===== src/rtl/reg_read_stage_pkg.sv =====
// Shared types and helpers for the operand-fetch (register read) stage.
//   REG_IDX_W / DATA_W / NUM_REGS : 8 x 16 register file geometry
//   CTRL_W_DEFAULT                : default width of the pass-through control bundle
//   wb_t                          : writeback snoop bundle (write enable, byte lanes, dest, data)
//   byte_merge()                  : overlays the enabled byte lanes of wdata onto d
package reg_read_stage_pkg;
  localparam int REG_IDX_W      = 3;
  localparam int DATA_W         = 16;
  localparam int NUM_REGS       = 8;
  localparam int CTRL_W_DEFAULT = 22;

  typedef logic [REG_IDX_W-1:0] reg_idx_t;
  typedef logic [DATA_W-1:0]    data_t;

  typedef struct packed {
    logic     we;
    logic     hb;
    logic     lb;
    reg_idx_t dest;
    data_t    data;
  } wb_t;

  function automatic data_t byte_merge(data_t d, data_t wdata, logic hb, logic lb);
    data_t r;
    r = d;
    if (hb) r[15:8] = wdata[15:8];
    if (lb) r[7:0]  = wdata[7:0];
    return r;
  endfunction
endpackage


===== src/rtl/reg_read_stage_if.sv =====
// Bus bundle for reg_read_stage: decode-side request, RF read port, writeback snoop,
// flush, and execute-side response.
//   slave  : the stage itself
//   master : the environment (decode + RF + writeback + execute)
interface reg_read_stage_if
  import reg_read_stage_pkg::*;
#(
  parameter int CTRL_W = CTRL_W_DEFAULT
);
  logic              in_valid;
  logic              in_ready;
  logic [CTRL_W-1:0] in_ctrl;
  reg_idx_t          in_srcA;
  reg_idx_t          in_srcB;
  reg_idx_t          rf_addrA;
  reg_idx_t          rf_addrB;
  data_t             rf_dataA;
  data_t             rf_dataB;
  logic              wb_we;
  logic              wb_hb;
  logic              wb_lb;
  reg_idx_t          wb_regDest;
  data_t             wb_dataIn;
  logic              flush;
  logic              out_valid;
  logic              out_ready;
  logic [CTRL_W-1:0] out_ctrl;
  data_t             out_opA;
  data_t             out_opB;

  modport slave (
    input  in_valid, in_ctrl, in_srcA, in_srcB, rf_dataA, rf_dataB,
           wb_we, wb_hb, wb_lb, wb_regDest, wb_dataIn, flush, out_ready,
    output in_ready, rf_addrA, rf_addrB, out_valid, out_ctrl, out_opA, out_opB
  );

  modport master (
    output in_valid, in_ctrl, in_srcA, in_srcB, rf_dataA, rf_dataB,
           wb_we, wb_hb, wb_lb, wb_regDest, wb_dataIn, flush, out_ready,
    input  in_ready, rf_addrA, rf_addrB, out_valid, out_ctrl, out_opA, out_opB
  );
endinterface


===== src/rtl/reg_read_fwd.sv =====
// Writeback forwarding for one operand: if the snooped writeback targets src, the
// enabled byte lanes of the writeback data replace those of d; otherwise d passes.
//   d   : operand value before forwarding
//   src : register index the operand came from
//   wb  : writeback snoop bundle
//   q   : forwarded operand
module reg_read_fwd
  import reg_read_stage_pkg::*;
(
  input  data_t    d,
  input  reg_idx_t src,
  input  wb_t      wb,
  output data_t    q
);
  always_comb begin
    q = d;
    if (wb.we && (wb.dest == src)) q = byte_merge(d, wb.data, wb.hb, wb.lb);
  end
endmodule


===== src/rtl/reg_read_stage.sv =====
// Operand-fetch stage: reads srcA/srcB from the register file, forwards writeback byte
// lanes, and holds one registered instruction for execute with a valid/ready handshake.
// A held (stalled) instruction keeps absorbing matching writebacks so its operands never
// go stale. flush (setPC) kills the held instruction and blocks acceptance that cycle.
//   clk, rst : clock, synchronous active-high reset
//   bus      : reg_read_stage_if.slave (decode in, RF port, writeback snoop, execute out)
// Build option: REG_READ_BYPASS_EN forwards writeback on accept; without it an
// instruction whose source is being written this cycle stalls one cycle and re-reads RF.
module reg_read_stage
  import reg_read_stage_pkg::*;
#(
  parameter int CTRL_W = CTRL_W_DEFAULT
) (
  input  logic             clk,
  input  logic             rst,
  reg_read_stage_if.slave  bus
);
  localparam int NUM_FWD = 4;
  localparam int FWD_A   = 0;  // incoming srcA
  localparam int FWD_B   = 1;  // incoming srcB
  localparam int FWD_HA  = 2;  // held operand A
  localparam int FWD_HB  = 3;  // held operand B

  logic              valid_q, valid_d;
  logic [CTRL_W-1:0] ctrl_q,  ctrl_d;
  data_t             opa_q,   opa_d;
  data_t             opb_q,   opb_d;
  reg_idx_t          srca_q,  srca_d;
  reg_idx_t          srcb_q,  srcb_d;

  wb_t                      wb;
  data_t    [NUM_FWD-1:0]   fwd_d;
  data_t    [NUM_FWD-1:0]   fwd_q;
  reg_idx_t [NUM_FWD-1:0]   fwd_s;
  logic                     raw_stall;
  logic                     in_rdy;
  logic                     accept;

  assign bus.rf_addrA = bus.in_srcA;
  assign bus.rf_addrB = bus.in_srcB;

  always_comb begin
    wb = '{we: bus.wb_we, hb: bus.wb_hb, lb: bus.wb_lb,
           dest: bus.wb_regDest, data: bus.wb_dataIn};
    fwd_d[FWD_A]  = bus.rf_dataA;  fwd_s[FWD_A]  = bus.in_srcA;
    fwd_d[FWD_B]  = bus.rf_dataB;  fwd_s[FWD_B]  = bus.in_srcB;
    fwd_d[FWD_HA] = opa_q;         fwd_s[FWD_HA] = srca_q;
    fwd_d[FWD_HB] = opb_q;         fwd_s[FWD_HB] = srcb_q;
  end

  for (genvar i = 0; i < NUM_FWD; i++) begin : g_fwd
    reg_read_fwd u_fwd (.d(fwd_d[i]), .src(fwd_s[i]), .wb(wb), .q(fwd_q[i]));
  end

`ifdef REG_READ_BYPASS_EN
  assign raw_stall = 1'b0;
`else
  // Hold off a read of a register being written; next cycle the RF holds the new value.
  // Because of this stall the input-side forwarders can never match on an accept, so
  // their outputs equal the raw RF data in this build.
  assign raw_stall = bus.in_valid & bus.wb_we &
                     ((bus.wb_regDest == bus.in_srcA) | (bus.wb_regDest == bus.in_srcB));
`endif

  always_comb begin
    in_rdy = ~rst & ~bus.flush & (~valid_q | bus.out_ready) & ~raw_stall;
    accept = bus.in_valid & in_rdy;
  end

  always_comb begin
    valid_d = valid_q;
    ctrl_d  = ctrl_q;
    opa_d   = opa_q;
    opb_d   = opb_q;
    srca_d  = srca_q;
    srcb_d  = srcb_q;
    if (bus.flush) begin
      valid_d = 1'b0;
    end else if (accept) begin
      valid_d = 1'b1;
      ctrl_d  = bus.in_ctrl;
      opa_d   = fwd_q[FWD_A];
      opb_d   = fwd_q[FWD_B];
      srca_d  = bus.in_srcA;
      srcb_d  = bus.in_srcB;
    end else if (valid_q && bus.out_ready) begin
      valid_d = 1'b0;
    end else if (valid_q) begin
      // Stalled: refresh operands in place from any matching writeback.
      opa_d = fwd_q[FWD_HA];
      opb_d = fwd_q[FWD_HB];
    end
  end

  always_ff @(posedge clk) begin
    if (rst) begin
      valid_q <= 1'b0;
      ctrl_q  <= '0;
      opa_q   <= '0;
      opb_q   <= '0;
      srca_q  <= '0;
      srcb_q  <= '0;
    end else begin
      valid_q <= valid_d;
      ctrl_q  <= ctrl_d;
      opa_q   <= opa_d;
      opb_q   <= opb_d;
      srca_q  <= srca_d;
      srcb_q  <= srcb_d;
    end
  end

  assign bus.in_ready  = in_rdy;
  assign bus.out_valid = valid_q;
  assign bus.out_ctrl  = ctrl_q;
  assign bus.out_opA   = opa_q;
  assign bus.out_opB   = opb_q;
endmodule


===== src/flat_wrapper.sv =====
// flat-port wrapper written by rule: the top's interface ports become plain ports
module reg_read_stage_flat import reg_read_stage_pkg::*;
#(
  parameter int CTRL_W = CTRL_W_DEFAULT
)
  (clk, rst, bus_in_valid, bus_in_ctrl, bus_in_srcA, bus_in_srcB, bus_rf_dataA, bus_rf_dataB, bus_wb_we, bus_wb_hb, bus_wb_lb, bus_wb_regDest, bus_wb_dataIn, bus_flush, bus_out_ready, bus_in_ready, bus_rf_addrA, bus_rf_addrB, bus_out_valid, bus_out_ctrl, bus_out_opA, bus_out_opB);
  reg_read_stage_if #(.CTRL_W(CTRL_W)) bus_i ();
  input  logic clk;
  input  logic rst;
  input wire logic [$bits(bus_i.in_valid)-1:0] bus_in_valid;
  input wire logic [$bits(bus_i.in_ctrl)-1:0] bus_in_ctrl;
  input wire logic [$bits(bus_i.in_srcA)-1:0] bus_in_srcA;
  input wire logic [$bits(bus_i.in_srcB)-1:0] bus_in_srcB;
  input wire logic [$bits(bus_i.rf_dataA)-1:0] bus_rf_dataA;
  input wire logic [$bits(bus_i.rf_dataB)-1:0] bus_rf_dataB;
  input wire logic [$bits(bus_i.wb_we)-1:0] bus_wb_we;
  input wire logic [$bits(bus_i.wb_hb)-1:0] bus_wb_hb;
  input wire logic [$bits(bus_i.wb_lb)-1:0] bus_wb_lb;
  input wire logic [$bits(bus_i.wb_regDest)-1:0] bus_wb_regDest;
  input wire logic [$bits(bus_i.wb_dataIn)-1:0] bus_wb_dataIn;
  input wire logic [$bits(bus_i.flush)-1:0] bus_flush;
  input wire logic [$bits(bus_i.out_ready)-1:0] bus_out_ready;
  output wire logic [$bits(bus_i.in_ready)-1:0] bus_in_ready;
  output wire logic [$bits(bus_i.rf_addrA)-1:0] bus_rf_addrA;
  output wire logic [$bits(bus_i.rf_addrB)-1:0] bus_rf_addrB;
  output wire logic [$bits(bus_i.out_valid)-1:0] bus_out_valid;
  output wire logic [$bits(bus_i.out_ctrl)-1:0] bus_out_ctrl;
  output wire logic [$bits(bus_i.out_opA)-1:0] bus_out_opA;
  output wire logic [$bits(bus_i.out_opB)-1:0] bus_out_opB;
  assign bus_i.in_valid = bus_in_valid;
  assign bus_i.in_ctrl = bus_in_ctrl;
  assign bus_i.in_srcA = bus_in_srcA;
  assign bus_i.in_srcB = bus_in_srcB;
  assign bus_i.rf_dataA = bus_rf_dataA;
  assign bus_i.rf_dataB = bus_rf_dataB;
  assign bus_i.wb_we = bus_wb_we;
  assign bus_i.wb_hb = bus_wb_hb;
  assign bus_i.wb_lb = bus_wb_lb;
  assign bus_i.wb_regDest = bus_wb_regDest;
  assign bus_i.wb_dataIn = bus_wb_dataIn;
  assign bus_i.flush = bus_flush;
  assign bus_i.out_ready = bus_out_ready;
  assign bus_in_ready = bus_i.in_ready;
  assign bus_rf_addrA = bus_i.rf_addrA;
  assign bus_rf_addrB = bus_i.rf_addrB;
  assign bus_out_valid = bus_i.out_valid;
  assign bus_out_ctrl = bus_i.out_ctrl;
  assign bus_out_opA = bus_i.out_opA;
  assign bus_out_opB = bus_i.out_opB;
  reg_read_stage #(.CTRL_W(CTRL_W)) u_core (.clk(clk), .rst(rst), .bus(bus_i));
endmodule

===== config.mk =====
export PLATFORM = asap7
export DESIGN_NAME = reg_read_stage_flat
export DESIGN_NICKNAME = d
export VERILOG_FILES = /design/src/rtl/reg_read_stage_pkg.sv /design/src/rtl/reg_read_stage_if.sv /design/src/rtl/reg_read_fwd.sv /design/src/rtl/reg_read_stage.sv /design/src/flat_wrapper.sv
export SDC_FILE = /design/constraint.sdc
export NUM_CORES = 1
export LEC_CHECK = 0
export ABC_CLOCK_PERIOD_IN_PS = 410
export BUFFER_PORTS_ARGS = -buffer_cell BUFx2_ASAP7_75t_R
export CAP_MARGIN = 20
export CORE_ASPECT_RATIO = 1.25
export CORE_MARGIN = 1
export CORE_UTILIZATION = 45
export CORNER = WC
export CTS_CLUSTER_SIZE = 25
export DETAILED_ROUTE_END_ITERATION = 16
export PLACE_DENSITY = 0.78
export SYNTH_ARGS = -nofsm -noshare
export SYNTH_HDL_FRONTEND = slang
export SYNTH_SLANG_ARGS = --single-unit

===== constraint.sdc =====
# times in ps, capacitances in fF
create_clock -name clk -period 410 [get_ports clk]
set_input_delay 20.5 -clock clk [delete_from_list [all_inputs] [get_ports clk]]
set_output_delay 20.5 -clock clk [all_outputs]
set_load 5 [all_outputs]

==> metrics.txt, run 1 <==
# TYPE chip_impl_metric gauge
chip_impl_metric{name="finalHoldViolCount",unit=""} 0
chip_impl_metric{name="synthArstFlopShare",unit="%"} 0
chip_impl_metric{name="post_synth_inst_count",unit=""} 395
chip_impl_metric{name="total_routing_usage_gr",unit="%"} 9.507
chip_impl_metric{name="fin_crit_sh",unit="%"} 99.48
chip_impl_metric{name="antenna_left",unit=""} 0
chip_impl_metric{name="summed_instance_area_of_the_synthesized_netlist",unit="um^2"} 48.10
chip_impl_metric{name="critPathMaxStageDelay",unit="ps"} 91
chip_impl_metric{name="route.layer.m2.wl",unit="um"} 392
chip_impl_metric{name="peakVddDrop",unit="mV"} 2.289
chip_impl_info{name="critical_path.top_delay_family",value="simple AND/OR/NAND/NOR gates"} 1
chip_impl_info{name="synth-main-ff-cell",value="DFFHQNx1_ASAP7_75t_R"} 1
chip_impl_metric{name="pin_count_of_the_biggest_net_entering_global_routing",unit=""} 32
chip_impl_metric{name="count_of_unresolved_drc_violations_after_routing",unit=""} 0
chip_impl_metric{name="floorplan.io_pins",unit=""} 149
chip_impl_metric{name="wl_m3",unit="um"} 581
chip_impl_info{name="grt_setup_unrepaired",value="true"} 1
chip_impl_metric{name="clkSinkCount",unit=""} 61
chip_impl_metric{name="cell_depth_of_the_worst_hold_path",unit=""} 3
chip_impl_metric{name="drt_iter0_drc",unit=""} 119
chip_impl_info{name="cts.root.buffer_cell",value="BUFx4_ASAP7_75t_R"} 1
chip_impl_metric{name="synth.net_count",unit=""} 482
chip_impl_metric{name="routability_congestion_estimate_from_global_placement",unit=""} 0.5763
chip_impl_info{name="hold_path_class",value="input port to flip-flop"} 1
chip_impl_metric{name="relSlewSlack",unit="%"} 60.23
chip_impl_metric{name="required",unit="ps"} 493
chip_impl_metric{name="wl_per_instance",unit="um"} 1.890
chip_impl_metric{name="dp_slack",unit="ps"} 4.749
chip_impl_metric{name="clk_latency",unit="ps"} 91
chip_impl_info{name="critPathKind",value="flip-flop to flip-flop"} 1
chip_impl_metric{name="num_antenna_cells",unit=""} 0
chip_impl_metric{name="data_arrival_time_of_the_worst_path",unit="ps"} 491
chip_impl_metric{name="final.fill_count",unit=""} 543
chip_impl_metric{name="critical_path_peak_fanout",unit=""} 16
chip_impl_metric{name="drt-pass1-iter-count",unit=""} 4
chip_impl_metric{name="pwr_density_cell",unit="mW/mm^2"} 5222
chip_impl_metric{name="post_synth.cell_area_avg",unit="um^2"} 0.1218
chip_impl_info{name="timing.critical_path.from",value="u_core.srca_q[0]$_SDFFE_PP0P_"} 1
chip_impl_metric{name="placement.io_buffers",unit=""} 148
chip_impl_info{name="standard_cell_with_the_maximum_stage_delay_on_the_critical_path",value="DFFHQNx1_ASAP7_75t_R"} 1
chip_impl_metric{name="tritoncts_buffer_count",unit=""} 9
chip_impl_metric{name="rrSetupSlack",unit="ps"} 2
chip_impl_metric{name="setup_tns",unit="ps"} 0
chip_impl_metric{name="layout_cell_share_with_drive_strength_beyond_1",unit="%"} 59.75
chip_impl_info{name="reg2reg_from",value="u_core.srca_q[0]$_SDFFE_PP0P_"} 1
chip_impl_info{name="worst_r2r_endpoint",value="u_core.bus.out_opA[6]$_SDFFE_PP0P_"} 1
chip_impl_metric{name="final_period_minus_worst_setup_slack",unit="ps"} 407.9
chip_impl_metric{name="timing_max_transition_violations_final",unit=""} 0
chip_impl_info{name="termination_of_the_worst_setup_path",value="u_core.bus.out_opA[6]$_SDFFE_PP0P_"} 1
chip_impl_metric{name="dp_cells",unit=""} 567
chip_impl_metric{name="chipWidth",unit="um"} 11.25
chip_impl_metric{name="critical_path_cell_count",unit=""} 5
chip_impl_info{name="timing.hold.worst.start",value="bus_rf_dataA[14]"} 1
chip_impl_metric{name="setup_viol",unit=""} 0
chip_impl_metric{name="detailedPlacementHpwl",unit="um"} 883.7
chip_impl_metric{name="route.detailed.vias_per_inst",unit=""} 6.263
chip_impl_metric{name="grt_overflow",unit=""} 0
chip_impl_metric{name="max_cap_viol_count",unit=""} 0
chip_impl_info{name="worstSetupStartpointType",value="flip-flop"} 1
chip_impl_metric{name="coreArea",unit="um^2"} 104.1
chip_impl_metric{name="cp.buffers_inverters",unit=""} 0
chip_impl_metric{name="grt_pass1_vias",unit=""} 3999
chip_impl_metric{name="postSynthRegisterBits",unit=""} 61
chip_impl_metric{name="num-nets-final",unit=""} 636
chip_impl_metric{name="synth_xor_area_share",unit="%"} 4.001
chip_impl_metric{name="multiInputGateArea",unit="um^2"} 21.58
chip_impl_metric{name="max-clock-path-buffers",unit=""} 2
chip_impl_metric{name="compound_gate_fraction_of_synth_area",unit="%"} 25.55
chip_impl_metric{name="postRouteWirelength",unit="um"} 1206
chip_impl_metric{name="synthSimpleGateAreaFrac",unit="%"} 13.91
chip_impl_metric{name="syn_to_final_growth",unit="%"} 31.37
chip_impl_metric{name="detailroute.wirelength.m4",unit="um"} 149
chip_impl_metric{name="worst-slew-pin-transition",unit="ps"} 127.3
chip_impl_info{name="critical_path.endpoint_type",value="flip-flop"} 1
chip_impl_metric{name="area.sequential",unit="um^2"} 17.79
chip_impl_metric{name="worst_clock_skew",unit="ps"} 6.510
chip_impl_info{name="cts_tree",value="built"} 1
chip_impl_metric{name="die_height",unit="um"} 13.56
chip_impl_metric{name="initial_util",unit="%"} 46.20
chip_impl_metric{name="post-route-worst-setup-slack",unit="ps"} 2.118
chip_impl_info{name="outcome",value="finished, final reports clean"} 1
chip_impl_metric{name="number_of_placement_rows",unit=""} 42
chip_impl_metric{name="maximum_operating_frequency",unit="MHz"} 2452
chip_impl_metric{name="worst_reg_to_reg_path_cell_count",unit=""} 5
chip_impl_metric{name="grt_pass1_wl",unit="um"} 1803
chip_impl_metric{name="worst_setup_hold_path_clk_slew",unit="ps"} 32
chip_impl_info{name="main_combinational_cell_family_by_area_after_synthesis",value="compound AO/OA/AOI/OAI gates"} 1
chip_impl_metric{name="die_ar",unit="um^2"} 152.5
chip_impl_metric{name="synth_adder_area_share",unit="%"} 0
chip_impl_metric{name="leakage",unit="uW"} 0.8077
chip_impl_metric{name="yosysWarnings",unit=""} 1
chip_impl_metric{name="final_cells",unit=""} 638
chip_impl_metric{name="netlist_cell_types",unit=""} 28
chip_impl_metric{name="yosysSeqAreaShare",unit="%"} 36.98
chip_impl_metric{name="vias",unit=""} 3996
chip_impl_info{name="path_cells",value="XOR2x2 > AND5x2 > NAND3x2 > OA22x2 > OA211x2"} 1
chip_impl_metric{name="ctsHtreeMaxLevel",unit=""} 3
## cells in the mapped netlist (all sizes together) (2+ instances only)
library cell	number	area share, %
AND2	2	0.36
DFFHQN	61	37
AND3	10	1.8
OA22	8	2.4
INV	90	8.2
XOR2	9	3.0
NOR2	5	1.2
NAND3	2	1.2
OR4	2	0.42
OR5	2	0.48
BUF	71	11
XNOR2	3	1.0
OR2	23	4.2
OA211	46	11
AO21	3	0.55
AOI211	15	5.5
AO32	15	3.6
AO221	7	2.1
NAND2	16	2.9
## layer usage
metal  vias to the layer above  part of all wire [%]  global-route usage (%)
M6                           0                     0                       0
M2                        2005                    33                   17.37
M4                          83                    12                   4.658
M3                         335                    48                   19.15
M5                           0                   6.9                   5.571
M1                        1573                     -                       -
M7                           -                     0                       0
## kinds of logic after synthesis
family	count (synthesis)
buffers and inverters	161
xor gates and xnor gates	12
and+or+nand+nor	66
AOI/OAI and AO/OA	95
DFF	61
## how the worst min path moves through the flow
| stage | slack [ps] | endpoint |
|---|---|---|
| 5_1_grt | 0.5 | u_core.bus.out_opA[13]$_SDFFE_PP0P_ |
| 3_5_place_dp | 76 | u_core.bus.out_valid$_SDFFE_PP0P_ |
| 2_1_floorplan | 44 | u_core.bus.out_valid$_SDFFE_PP0P_ |
| 4_1_cts | 1 | u_core.bus.out_opA[11]$_SDFFE_PP0P_ |
| 3_3_place_gp | 75 | u_core.bus.out_valid$_SDFFE_PP0P_ |
| 6_report | 5 | u_core.bus.out_opA[14]$_SDFFE_PP0P_ |
## registers in the layout (all words and copies together), names as in the netlist
register,flops
u_core.bus.out_ctrl,22
u_core.bus.out_opA,16
u_core.bus.out_opB,16
u_core.bus.out_valid,1
u_core.srca_q,3
u_core.srcb_q,3
## worst register-to-register path: stages (launching register included)
cell and delay [ps]:
DFFHQNx1_ASAP7_75t_R 91, XOR2x2_ASAP7_75t_R 58, AND5x2_ASAP7_75t_R 86, NAND3x2_ASAP7_75t_R 55, OA22x2_ASAP7_75t_R 56, OA211x2_ASAP7_75t_R 53
## cells in the final DEF, fill, tap and decap left out, types with 5 or more instances in the layout
master                netlist  routed
INVx1_ASAP7_75t_R          90      89
BUFx4_ASAP7_75t_R           0       9
OA22x2_ASAP7_75t_R          8       8
AO32x1_ASAP7_75t_R         15      15
BUFx6f_ASAP7_75t_R          2       5
AOI211x1_ASAP7_75t_R       15      15
XOR2x2_ASAP7_75t_R          9       9
DFFHQNx1_ASAP7_75t_R       61      61
OR2x2_ASAP7_75t_R          23      23
AND3x1_ASAP7_75t_R          9       9
AO221x1_ASAP7_75t_R         7       7
NAND2x1_ASAP7_75t_R        16      16
OA211x2_ASAP7_75t_R        46      46
BUFx2_ASAP7_75t_R          59     210
## cell type report
| type | instances | area share (%) |
|---|---|---|
| multi-input cells | 175 | 34.15 |
| repair buffers | 212 | 25.03 |
| flip-flops and latches | 61 | 28.15 |
| inverters | 90 | 6.253 |
| well taps | 84 | 3.876 |
| clock buffers | 16 | 2.538 |
## power by group
| part | switching [uW] | internal (uW) | total, uW |
|---|---|---|---|
| combinational | 40.5 | 37.8 | 78.9 |
| clock | 47.6 | 50.0 | 97.6 |
| sequential | 3.68 | 150 | 153 |
| total | 91.7 | 237 | 330 |
## stage by stage
stage	hold slack (ps)	power (uW)	area [um^2]	utilization, %
floorplan	43.93	211.6	48.46	-
global placement	74.73	229.5	57.28	55.03
detailed placement	76.26	230.0	57.28	55.03
CTS	1.477	329.3	62.37	59.92
global route	0.4759	339.2	63.19	60.70
finish	4.522	330.0	63.19	60.70
## repair_timing
item                                   in CTS  in global routing
setup endpoints to repair                   1                 17
endpoints found under the hold margin      29                  5
pin swaps                                   0                  5
gates resized for setup                     1                  2
setup buffers                               0                  1
hold buffers                               47                  5
cloned                                      0                  2
Power figures use the tool's default switching activity.
==> run 2: changes to the inputs <==
--- a/config.mk
+++ b/config.mk
@@ -5,7 +5,7 @@
 export SDC_FILE = /design/constraint.sdc
 export NUM_CORES = 1
 export LEC_CHECK = 0
-export ABC_CLOCK_PERIOD_IN_PS = 410
+export ABC_CLOCK_PERIOD_IN_PS = 330
 export BUFFER_PORTS_ARGS = -buffer_cell BUFx2_ASAP7_75t_R
 export CAP_MARGIN = 20
 export CORE_ASPECT_RATIO = 1.25
@@ -14,7 +14,9 @@
 export CORNER = WC
 export CTS_CLUSTER_SIZE = 25
 export DETAILED_ROUTE_END_ITERATION = 16
-export PLACE_DENSITY = 0.78
+export PLACE_DENSITY = 0.79
 export SYNTH_ARGS = -nofsm -noshare
 export SYNTH_HDL_FRONTEND = slang
+export SYNTH_HIERARCHICAL = 1
+export SYNTH_MINIMUM_KEEP_SIZE = 0
 export SYNTH_SLANG_ARGS = --single-unit
==> constraint.sdc (replaced) <==
# times in ps, capacitances in fF
create_clock -name clk -period 330 [get_ports clk]
set_input_delay 16.5 -clock clk [delete_from_list [all_inputs] [get_ports clk]]
set_output_delay 16.5 -clock clk [all_outputs]
set_load 5 [all_outputs]
==> metrics.txt, run 2 <==
# TYPE chip_impl_metric gauge
chip_impl_metric{name="cell_depth_of_the_worst_hold_path",unit=""} 3
chip_impl_info{name="cts.root.buffer_cell",value="BUFx4_ASAP7_75t_R"} 1
chip_impl_info{name="path_cells",value="INVx2 > XOR2x2 > OR4x2 > AO21x2 > OR2x2 > AO32x1 > OA211x2"} 1
chip_impl_info{name="worst_r2r_endpoint",value="u_core/bus.out_opB[0]$_SDFFE_PP0P_"} 1
chip_impl_metric{name="yosysSeqAreaShare",unit="%"} 23.51
chip_impl_metric{name="fin_crit_sh",unit="%"} 129.6
chip_impl_info{name="outcome",value="finished with violations"} 1
chip_impl_metric{name="postRouteWirelength",unit="um"} 2090
chip_impl_metric{name="worst_setup_hold_path_clk_slew",unit="ps"} 35
chip_impl_metric{name="dpl-instance-area",unit="um^2"} 82.68
chip_impl_metric{name="worst_reg_to_reg_path_cell_count",unit=""} 7
chip_impl_metric{name="final.fill_count",unit=""} 886
chip_impl_metric{name="pwr_density_cell",unit="mW/mm^2"} 5541
chip_impl_metric{name="worst_clock_skew",unit="ps"} 5.666
chip_impl_info{name="critical_path.endpoint_type",value="flip-flop"} 1
chip_impl_metric{name="dp_cells",unit=""} 821
chip_impl_metric{name="largest_register_ffs",unit=""} 22
chip_impl_metric{name="grt_overflow",unit=""} 0
chip_impl_metric{name="synth.net_count",unit=""} 714
chip_impl_info{name="worstSetupStartpointType",value="flip-flop"} 1
chip_impl_metric{name="detailedPlacementHpwl",unit="um"} 1506
chip_impl_info{name="cts_tree",value="built"} 1
chip_impl_metric{name="grt_pass1_wl",unit="um"} 3124
chip_impl_metric{name="critPathMaxStageDelay",unit="ps"} 85
chip_impl_metric{name="chipWidth",unit="um"} 13.60
chip_impl_metric{name="die_ar",unit="um^2"} 224.3
chip_impl_metric{name="drt-pass1-iter-count",unit=""} 4
chip_impl_info{name="hold_path_class",value="input port to flip-flop"} 1
chip_impl_metric{name="worst-slew-pin-transition",unit="ps"} 164.7
chip_impl_metric{name="critical_path_peak_fanout",unit=""} 8
chip_impl_metric{name="placement.io_buffers",unit=""} 148
chip_impl_metric{name="route.detailed.vias_per_inst",unit=""} 7.595
chip_impl_metric{name="coreArea",unit="um^2"} 165.4
chip_impl_info{name="grt_setup_unrepaired",value="true"} 1
chip_impl_metric{name="final_design_area_no_fill",unit="um^2"} 89.23
chip_impl_info{name="synth.top_cells.by_area",value="DFFHQNx1_ASAP7_75t_R, AND5x1_ASAP7_75t_R, OA211x2_ASAP7_75t_R, AO21x2_ASAP7_75t_R, BUFx6f_ASAP7_75t_R"} 1
chip_impl_metric{name="ctsHtreeMaxLevel",unit=""} 3
chip_impl_metric{name="vias",unit=""} 6706
chip_impl_metric{name="pin_count_of_the_biggest_net_entering_global_routing",unit=""} 36
chip_impl_metric{name="num-nets-final",unit=""} 859
chip_impl_metric{name="max-clock-path-buffers",unit=""} 2
chip_impl_metric{name="data_arrival_time_of_the_worst_path",unit="ps"} 515
chip_impl_info{name="layout.cells.most_common",value="BUFx2_ASAP7_75t_R"} 1
chip_impl_info{name="most_frequent_cells_in_the_layout",value="BUFx2_ASAP7_75t_R, AND5x1_ASAP7_75t_R, AO21x2_ASAP7_75t_R, OA211x2_ASAP7_75t_R, DFFHQNx1_ASAP7_75t_R"} 1
chip_impl_metric{name="summed_instance_area_of_the_synthesized_netlist",unit="um^2"} 75.66
chip_impl_metric{name="required",unit="ps"} 417
chip_impl_metric{name="post_synth_inst_count",unit=""} 627
chip_impl_metric{name="antenna_left",unit=""} 0
chip_impl_metric{name="fin_util",unit="%"} 53.96
chip_impl_info{name="synth_common_cells",value="AND5x1_ASAP7_75t_R, AO21x2_ASAP7_75t_R, INVx1_ASAP7_75t_R, OA211x2_ASAP7_75t_R, DFFHQNx1_ASAP7_75t_R"} 1
chip_impl_metric{name="multiInputGateArea",unit="um^2"} 43.40
chip_impl_metric{name="num_antenna_cells",unit=""} 0
chip_impl_metric{name="postSynthRegisterBits",unit=""} 61
chip_impl_info{name="hold_end",value="u_core/bus.out_opB[14]$_SDFFE_PP0P_"} 1
chip_impl_metric{name="rrSetupSlack",unit="ps"} -98
chip_impl_metric{name="peakVddDrop",unit="mV"} 1.530
chip_impl_metric{name="clk_latency",unit="ps"} 92
chip_impl_metric{name="netlist_cell_types",unit=""} 24
chip_impl_metric{name="maximum_operating_frequency",unit="MHz"} 2338
chip_impl_metric{name="setup_viol",unit=""} 62
chip_impl_metric{name="dp_slack",unit="ps"} -106.2
chip_impl_metric{name="post_synth.cell_area_avg",unit="um^2"} 0.1207
chip_impl_metric{name="grt_pass1_vias",unit=""} 6355
chip_impl_info{name="standard_cell_with_the_maximum_stage_delay_on_the_critical_path",value="OR4x2_ASAP7_75t_R"} 1
chip_impl_metric{name="count_of_unresolved_drc_violations_after_routing",unit=""} 0
chip_impl_metric{name="number_of_placement_rows",unit=""} 53
chip_impl_metric{name="syn_to_final_growth",unit="%"} 17.94
chip_impl_info{name="synth-main-ff-cell",value="DFFHQNx1_ASAP7_75t_R"} 1
chip_impl_metric{name="area.sequential",unit="um^2"} 17.79
chip_impl_metric{name="relSlewSlack",unit="%"} 48.53
chip_impl_info{name="critPathKind",value="flip-flop to flip-flop"} 1
chip_impl_metric{name="clkSinkCount",unit=""} 61
chip_impl_metric{name="die_height",unit="um"} 16.50
chip_impl_metric{name="final_cells",unit=""} 883
chip_impl_metric{name="yosysWarnings",unit=""} 37
chip_impl_info{name="violations",value="setup timing"} 1
chip_impl_metric{name="initial_util",unit="%"} 45.75
chip_impl_metric{name="synthArstFlopShare",unit="%"} 0
chip_impl_metric{name="wl_per_instance",unit="um"} 2.367
chip_impl_metric{name="tritoncts_buffer_count",unit=""} 9
chip_impl_metric{name="finalHoldViolCount",unit=""} 0
chip_impl_metric{name="leakage",unit="uW"} 1.228
chip_impl_metric{name="final_period_minus_worst_setup_slack",unit="ps"} 427.8
chip_impl_metric{name="yosysTopAreaCellShare",unit="%"} 23.51
chip_impl_metric{name="total_routing_usage_gr",unit="%"} 11.20
chip_impl_info{name="reg2reg_from",value="u_core/srcb_q[0]$_SDFFE_PP0P_"} 1
chip_impl_metric{name="post-route-worst-setup-slack",unit="ps"} -97.80
chip_impl_metric{name="layout_cell_share_with_drive_strength_beyond_1",unit="%"} 60.10
chip_impl_metric{name="floorplan.io_pins",unit=""} 149
chip_impl_metric{name="routability_congestion_estimate_from_global_placement",unit=""} 0.5672
chip_impl_metric{name="drt_iter0_drc",unit=""} 245
chip_impl_info{name="post-synth-top-area-cell",value="DFFHQNx1_ASAP7_75t_R"} 1
chip_impl_info{name="timing.hold.worst.start",value="bus_rf_dataB[14]"} 1
chip_impl_metric{name="max_cap_viol_count",unit=""} 0
chip_impl_metric{name="timing_max_transition_violations_final",unit=""} 0
run 2: cell types whose count changed after synthesis, sizes merged, moves of 15 or more:
cell,previous run,this run
AOI211,15,0
AO21,3,65
OA211,46,62
NAND2,16,40
AND5,1,64
BUF,71,116
INV,90,64
OR4,2,39
AO32,15,32
XNOR2,3,18
run 2: what timing repair did:
item | in CTS | in global routing
setup endpoints to repair | 62 | 63
hold buffers | 25 | 1
pin swaps | 23 | 22
setup buffers | 7 | 6
endpoints found under the hold margin | 22 | 1
resized for setup | 22 | 14
cloned | 7 | 1
run 2: metrics by stage:
step / TNS, ps / hold WS, ps / power [uW]
after floorplan: -4482 / 36.23 / 337.1
after global placement: -5047 / 72.12 / 359.9
after detailed placement: -5163 / 73.41 / 360.7
after CTS: -4004 / 0.3909 / 490.3
after global routing: -4621 / 0.3113 / 506.5
final: -4207 / 4.607 / 494.4
run 2: metal layers:
metal	wire length (um)	global-route usage (%)	vias to the layer above
M7	0	0	-
M1	-	-	2531
M3	1073	24.37	598
M6	0	0	0
M4	242	3.268	128
M5	145	5.357	0
M2	628	21.44	3449
run 2: power breakdown:
group / total, uW / switching [uW] / internal, uW / leakage [uW]
Combinational: 177 / 90.6 / 85.0 / 1.04
Clock: 126 / 65.9 / 59.9 / 0.0260
Sequential: 192 / 5.12 / 186 / 0.162
run 2: layout make-up:
class	instances	share of cell area (%)
Clock buffer	13	1.552
Clock inverter	3	0.2451
Inverter	64	3.235
Multi-Input combinational cell	388	48.64
Sequential cell	61	19.93
Tap cell	106	3.464
Timing Repair Buffer	248	22.92
run 2: cell families after synthesis:
logic type             count (synthesis)  synth area share [%]
AND/OR/NAND/NOR                      190                 25.40
buffers and inverters                180                 19.73
AO/OA/AOI/OAI                        160                 23.38
flip-flops                            61                 23.51
XOR/XNOR                              36                 7.978
run 2: worst max-delay path by stage:
stage          cells after the start                           from                                   to
6_report                           7  u_core/srcb_q[0]$_SDFFE_PP0P_   u_core/bus.out_opB[0]$_SDFFE_PP0P_
4_1_cts                            7  u_core/srca_q[0]$_SDFFE_PP0P_   u_core/bus.out_opA[1]$_SDFFE_PP0P_
3_5_place_dp                       8  u_core/srca_q[2]$_SDFFE_PP0P_   u_core/bus.out_opA[1]$_SDFFE_PP0P_
3_3_place_gp                       8  u_core/srca_q[2]$_SDFFE_PP0P_  u_core/bus.out_opA[11]$_SDFFE_PP0P_
2_1_floorplan                      8  u_core/srcb_q[0]$_SDFFE_PP0P_  u_core/bus.out_opB[10]$_SDFFE_PP0P_
5_1_grt                            7  u_core/srcb_q[0]$_SDFFE_PP0P_   u_core/bus.out_opB[0]$_SDFFE_PP0P_
run 2: worst max-delay path: cells and delay by family (launching register included):
kind                      cells  cell delay, ps
AOI/OAI and AO/OA             3             145
and+or+nand+nor               2             120
DFF                           1              84
xor gates and xnor gates      1              47
buffers and inverters         1              26
==> run 3: changes to the inputs <==
--- a/config.mk
+++ b/config.mk
@@ -6,12 +6,13 @@
 export NUM_CORES = 1
 export LEC_CHECK = 0
 export ABC_CLOCK_PERIOD_IN_PS = 330
-export BUFFER_PORTS_ARGS = -buffer_cell BUFx2_ASAP7_75t_R
+export BUFFER_PORTS_ARGS = -buffer_cell BUFx3_ASAP7_75t_R
 export CAP_MARGIN = 20
 export CORE_ASPECT_RATIO = 1.25
 export CORE_MARGIN = 1
 export CORE_UTILIZATION = 45
 export CORNER = WC
+export CTS_BUF_LIST = BUFx4_ASAP7_75t_R BUFx8_ASAP7_75t_R
 export CTS_CLUSTER_SIZE = 25
 export DETAILED_ROUTE_END_ITERATION = 16
 export PLACE_DENSITY = 0.79
==> metrics.txt, run 3 (synthesis results as in run 2) <==
# TYPE chip_impl_metric gauge
chip_impl_info{name="outcome",value="finished with violations"} 1
chip_impl_info{name="violations",value="setup timing"} 1
chip_impl_metric{name="critical_path_peak_fanout",unit=""} 8
chip_impl_metric{name="num_antenna_cells",unit=""} 0
chip_impl_info{name="cts_tree",value="built"} 1
chip_impl_metric{name="vias",unit=""} 6839
chip_impl_metric{name="initial_util",unit="%"} 45.75
chip_impl_metric{name="clkSinkCount",unit=""} 61
chip_impl_metric{name="max_cap_viol_count",unit=""} 0
chip_impl_metric{name="setup_viol",unit=""} 62
chip_impl_metric{name="final_period_minus_worst_setup_slack",unit="ps"} 429.5
chip_impl_metric{name="max-clock-path-buffers",unit=""} 2
chip_impl_info{name="reg2reg_from",value="u_core/srcb_q[2]$_SDFFE_PP0P_"} 1
chip_impl_metric{name="antenna_left",unit=""} 0
chip_impl_info{name="hold_path_class",value="input port to flip-flop"} 1
chip_impl_info{name="layout.cells.most_common",value="BUFx3_ASAP7_75t_R"} 1
chip_impl_metric{name="placement.io_buffers",unit=""} 148
chip_impl_metric{name="clk_latency",unit="ps"} 91
chip_impl_metric{name="cell_depth_of_the_worst_hold_path",unit=""} 3
chip_impl_metric{name="coreArea",unit="um^2"} 165.4
chip_impl_metric{name="maximum_operating_frequency",unit="MHz"} 2328
chip_impl_metric{name="tritoncts_buffer_count",unit=""} 9
chip_impl_info{name="grt_setup_unrepaired",value="true"} 1
chip_impl_metric{name="routability_congestion_estimate_from_global_placement",unit=""} 0.5989
chip_impl_metric{name="worst_reg_to_reg_path_cell_count",unit=""} 7
chip_impl_metric{name="required",unit="ps"} 416
chip_impl_metric{name="peakVddDrop",unit="mV"} 1.516
chip_impl_info{name="critPathKind",value="flip-flop to flip-flop"} 1
chip_impl_metric{name="leakage",unit="uW"} 1.364
chip_impl_metric{name="finalHoldViolCount",unit=""} 0
chip_impl_metric{name="timing_max_transition_violations_final",unit=""} 0
chip_impl_metric{name="post-route-worst-setup-slack",unit="ps"} -99.52
chip_impl_metric{name="ctsHtreeMaxLevel",unit=""} 3
chip_impl_metric{name="setup_tns",unit="ps"} -4685
chip_impl_metric{name="total_routing_usage_gr",unit="%"} 11.73
chip_impl_metric{name="chipWidth",unit="um"} 13.60
chip_impl_metric{name="floorplan.io_pins",unit=""} 149
chip_impl_info{name="timing.hold.worst.start",value="bus_rf_dataB[3]"} 1
chip_impl_metric{name="worst_clock_skew",unit="ps"} 4.790
chip_impl_metric{name="fin_crit_sh",unit="%"} 130.2
chip_impl_metric{name="final.fill_count",unit=""} 886
chip_impl_metric{name="postRouteWirelength",unit="um"} 2183
chip_impl_metric{name="syn_to_final_growth",unit="%"} 23.22
chip_impl_metric{name="num-nets-final",unit=""} 881
chip_impl_info{name="critical_path.endpoint_type",value="flip-flop"} 1
chip_impl_metric{name="grt_pass1_vias",unit=""} 6640
chip_impl_metric{name="hold-worst-slack",unit="ps"} 6.508
chip_impl_metric{name="route.detailed.vias_per_inst",unit=""} 7.565
chip_impl_metric{name="largest_register_ffs",unit=""} 22
chip_impl_metric{name="number_of_placement_rows",unit=""} 53
chip_impl_metric{name="drt_iter0_drc",unit=""} 125
chip_impl_info{name="cts.root.buffer_cell",value="BUFx4_ASAP7_75t_R"} 1
chip_impl_metric{name="detailedPlacementHpwl",unit="um"} 1592
chip_impl_metric{name="drt-pass1-iter-count",unit=""} 4
chip_impl_metric{name="worst_setup_hold_path_clk_slew",unit="ps"} 31
chip_impl_metric{name="grt_overflow",unit=""} 0
chip_impl_metric{name="wl_per_instance",unit="um"} 2.415
chip_impl_metric{name="die_ar",unit="um^2"} 224.3
chip_impl_metric{name="die_height",unit="um"} 16.50
chip_impl_metric{name="count_of_unresolved_drc_violations_after_routing",unit=""} 0
chip_impl_metric{name="worst-slew-pin-transition",unit="ps"} 168.7
chip_impl_metric{name="multiInputGateArea",unit="um^2"} 43.07
chip_impl_metric{name="pin_count_of_the_biggest_net_entering_global_routing",unit=""} 41
chip_impl_metric{name="pwr_density_cell",unit="mW/mm^2"} 5394
chip_impl_info{name="timing.critical_path.from",value="u_core/srcb_q[2]$_SDFFE_PP0P_"} 1
chip_impl_metric{name="relSlewSlack",unit="%"} 47.28
chip_impl_metric{name="grt_pass1_wl",unit="um"} 3238
chip_impl_info{name="most_frequent_cells_in_the_layout",value="BUFx3_ASAP7_75t_R, BUFx2_ASAP7_75t_R, AND5x1_ASAP7_75t_R, AO21x2_ASAP7_75t_R, OA211x2_ASAP7_75t_R"} 1
chip_impl_metric{name="data_arrival_time_of_the_worst_path",unit="ps"} 515
chip_impl_metric{name="layout_cell_share_with_drive_strength_beyond_1",unit="%"} 61.28
chip_impl_info{name="worstSetupStartpointType",value="flip-flop"} 1
chip_impl_metric{name="area.sequential",unit="um^2"} 17.79
-- run 3: cell count changes in the layout (fill, tap and decap cells not counted), sizes merged --
cell	previous run	this run
BUF	261	285
XNOR2	20	18
INV	67	66
-- run 3: per-stage QoR --
step           setup WS, ps  std cells  utilization, %  power, uW  instance area [um^2]
2_1_floorplan        -103.7        627               -      337.1                 76.09
3_3_place_gp         -99.37        824           51.60      366.8                 85.32
3_5_place_dp         -108.2        824           51.60      369.7                 85.32
4_1_cts              -95.30        881           55.14      497.3                 91.18
5_1_grt              -104.6        904           56.37      515.3                 93.22
6_report             -99.52        904           56.37      502.9                 93.22
-- run 3: worst paths after layout --
path | to | slack, ps
max | u_core/bus.out_opB[12]$_SDFFE_PP0P_ | -100
min | u_core/bus.out_opB[3]$_SDFFE_PP0P_ | 7
min reg2reg | u_core/bus.out_ctrl[16]$_SDFFE_PP0P_ | 115
max reg2reg | u_core/bus.out_opB[12]$_SDFFE_PP0P_ | -100
-- run 3: routing by layer --
layer  wire length [um]  GRT usage (%)  vias up
M1                    -              -     2574
M2                  623          20.60     3487
M3                 1156          25.68      607
M4                  232          3.629      171
M5                  170          7.286        0
M6                    0              0        0
M7                    0              0        -
-- run 3: worst max-delay path: stages (launching register included) --
cell                  delay [ps]
DFFHQNx1_ASAP7_75t_R          84
INVx2_ASAP7_75t_R             25
XOR2x2_ASAP7_75t_R            45
OR4x2_ASAP7_75t_R             87
AO21x2_ASAP7_75t_R            46
OR2x2_ASAP7_75t_R             35
AO32x1_ASAP7_75t_R            45
OA211x2_ASAP7_75t_R           54
-- run 3: area by class of cell --
class,count,area share (%)
Clock inverter,2,0.1251
Clock buffer,13,1.501
Tap cell,106,3.316
Multi-Input combinational cell,386,46.20
Timing Repair Buffer,272,26.68
Sequential cell,61,19.08
Inverter,64,3.097
-- run 3: what timing repair did --
item / 4_1_cts / 5_1_grt
setup buffers: 10 / 4
setup endpoints to repair: 62 / 62
gates resized for setup: 32 / 3
cloned: 6 / 0
hold endpoints to repair: 23 / 20
hold buffers: 26 / 20
pin swaps: 18 / 11
-- run 3: power breakdown --
part	total, uW	switching (uW)	internal [uW]
clock network	122	62.1	59.9
logic	189	91.9	95.7
registers	192	5.25	187
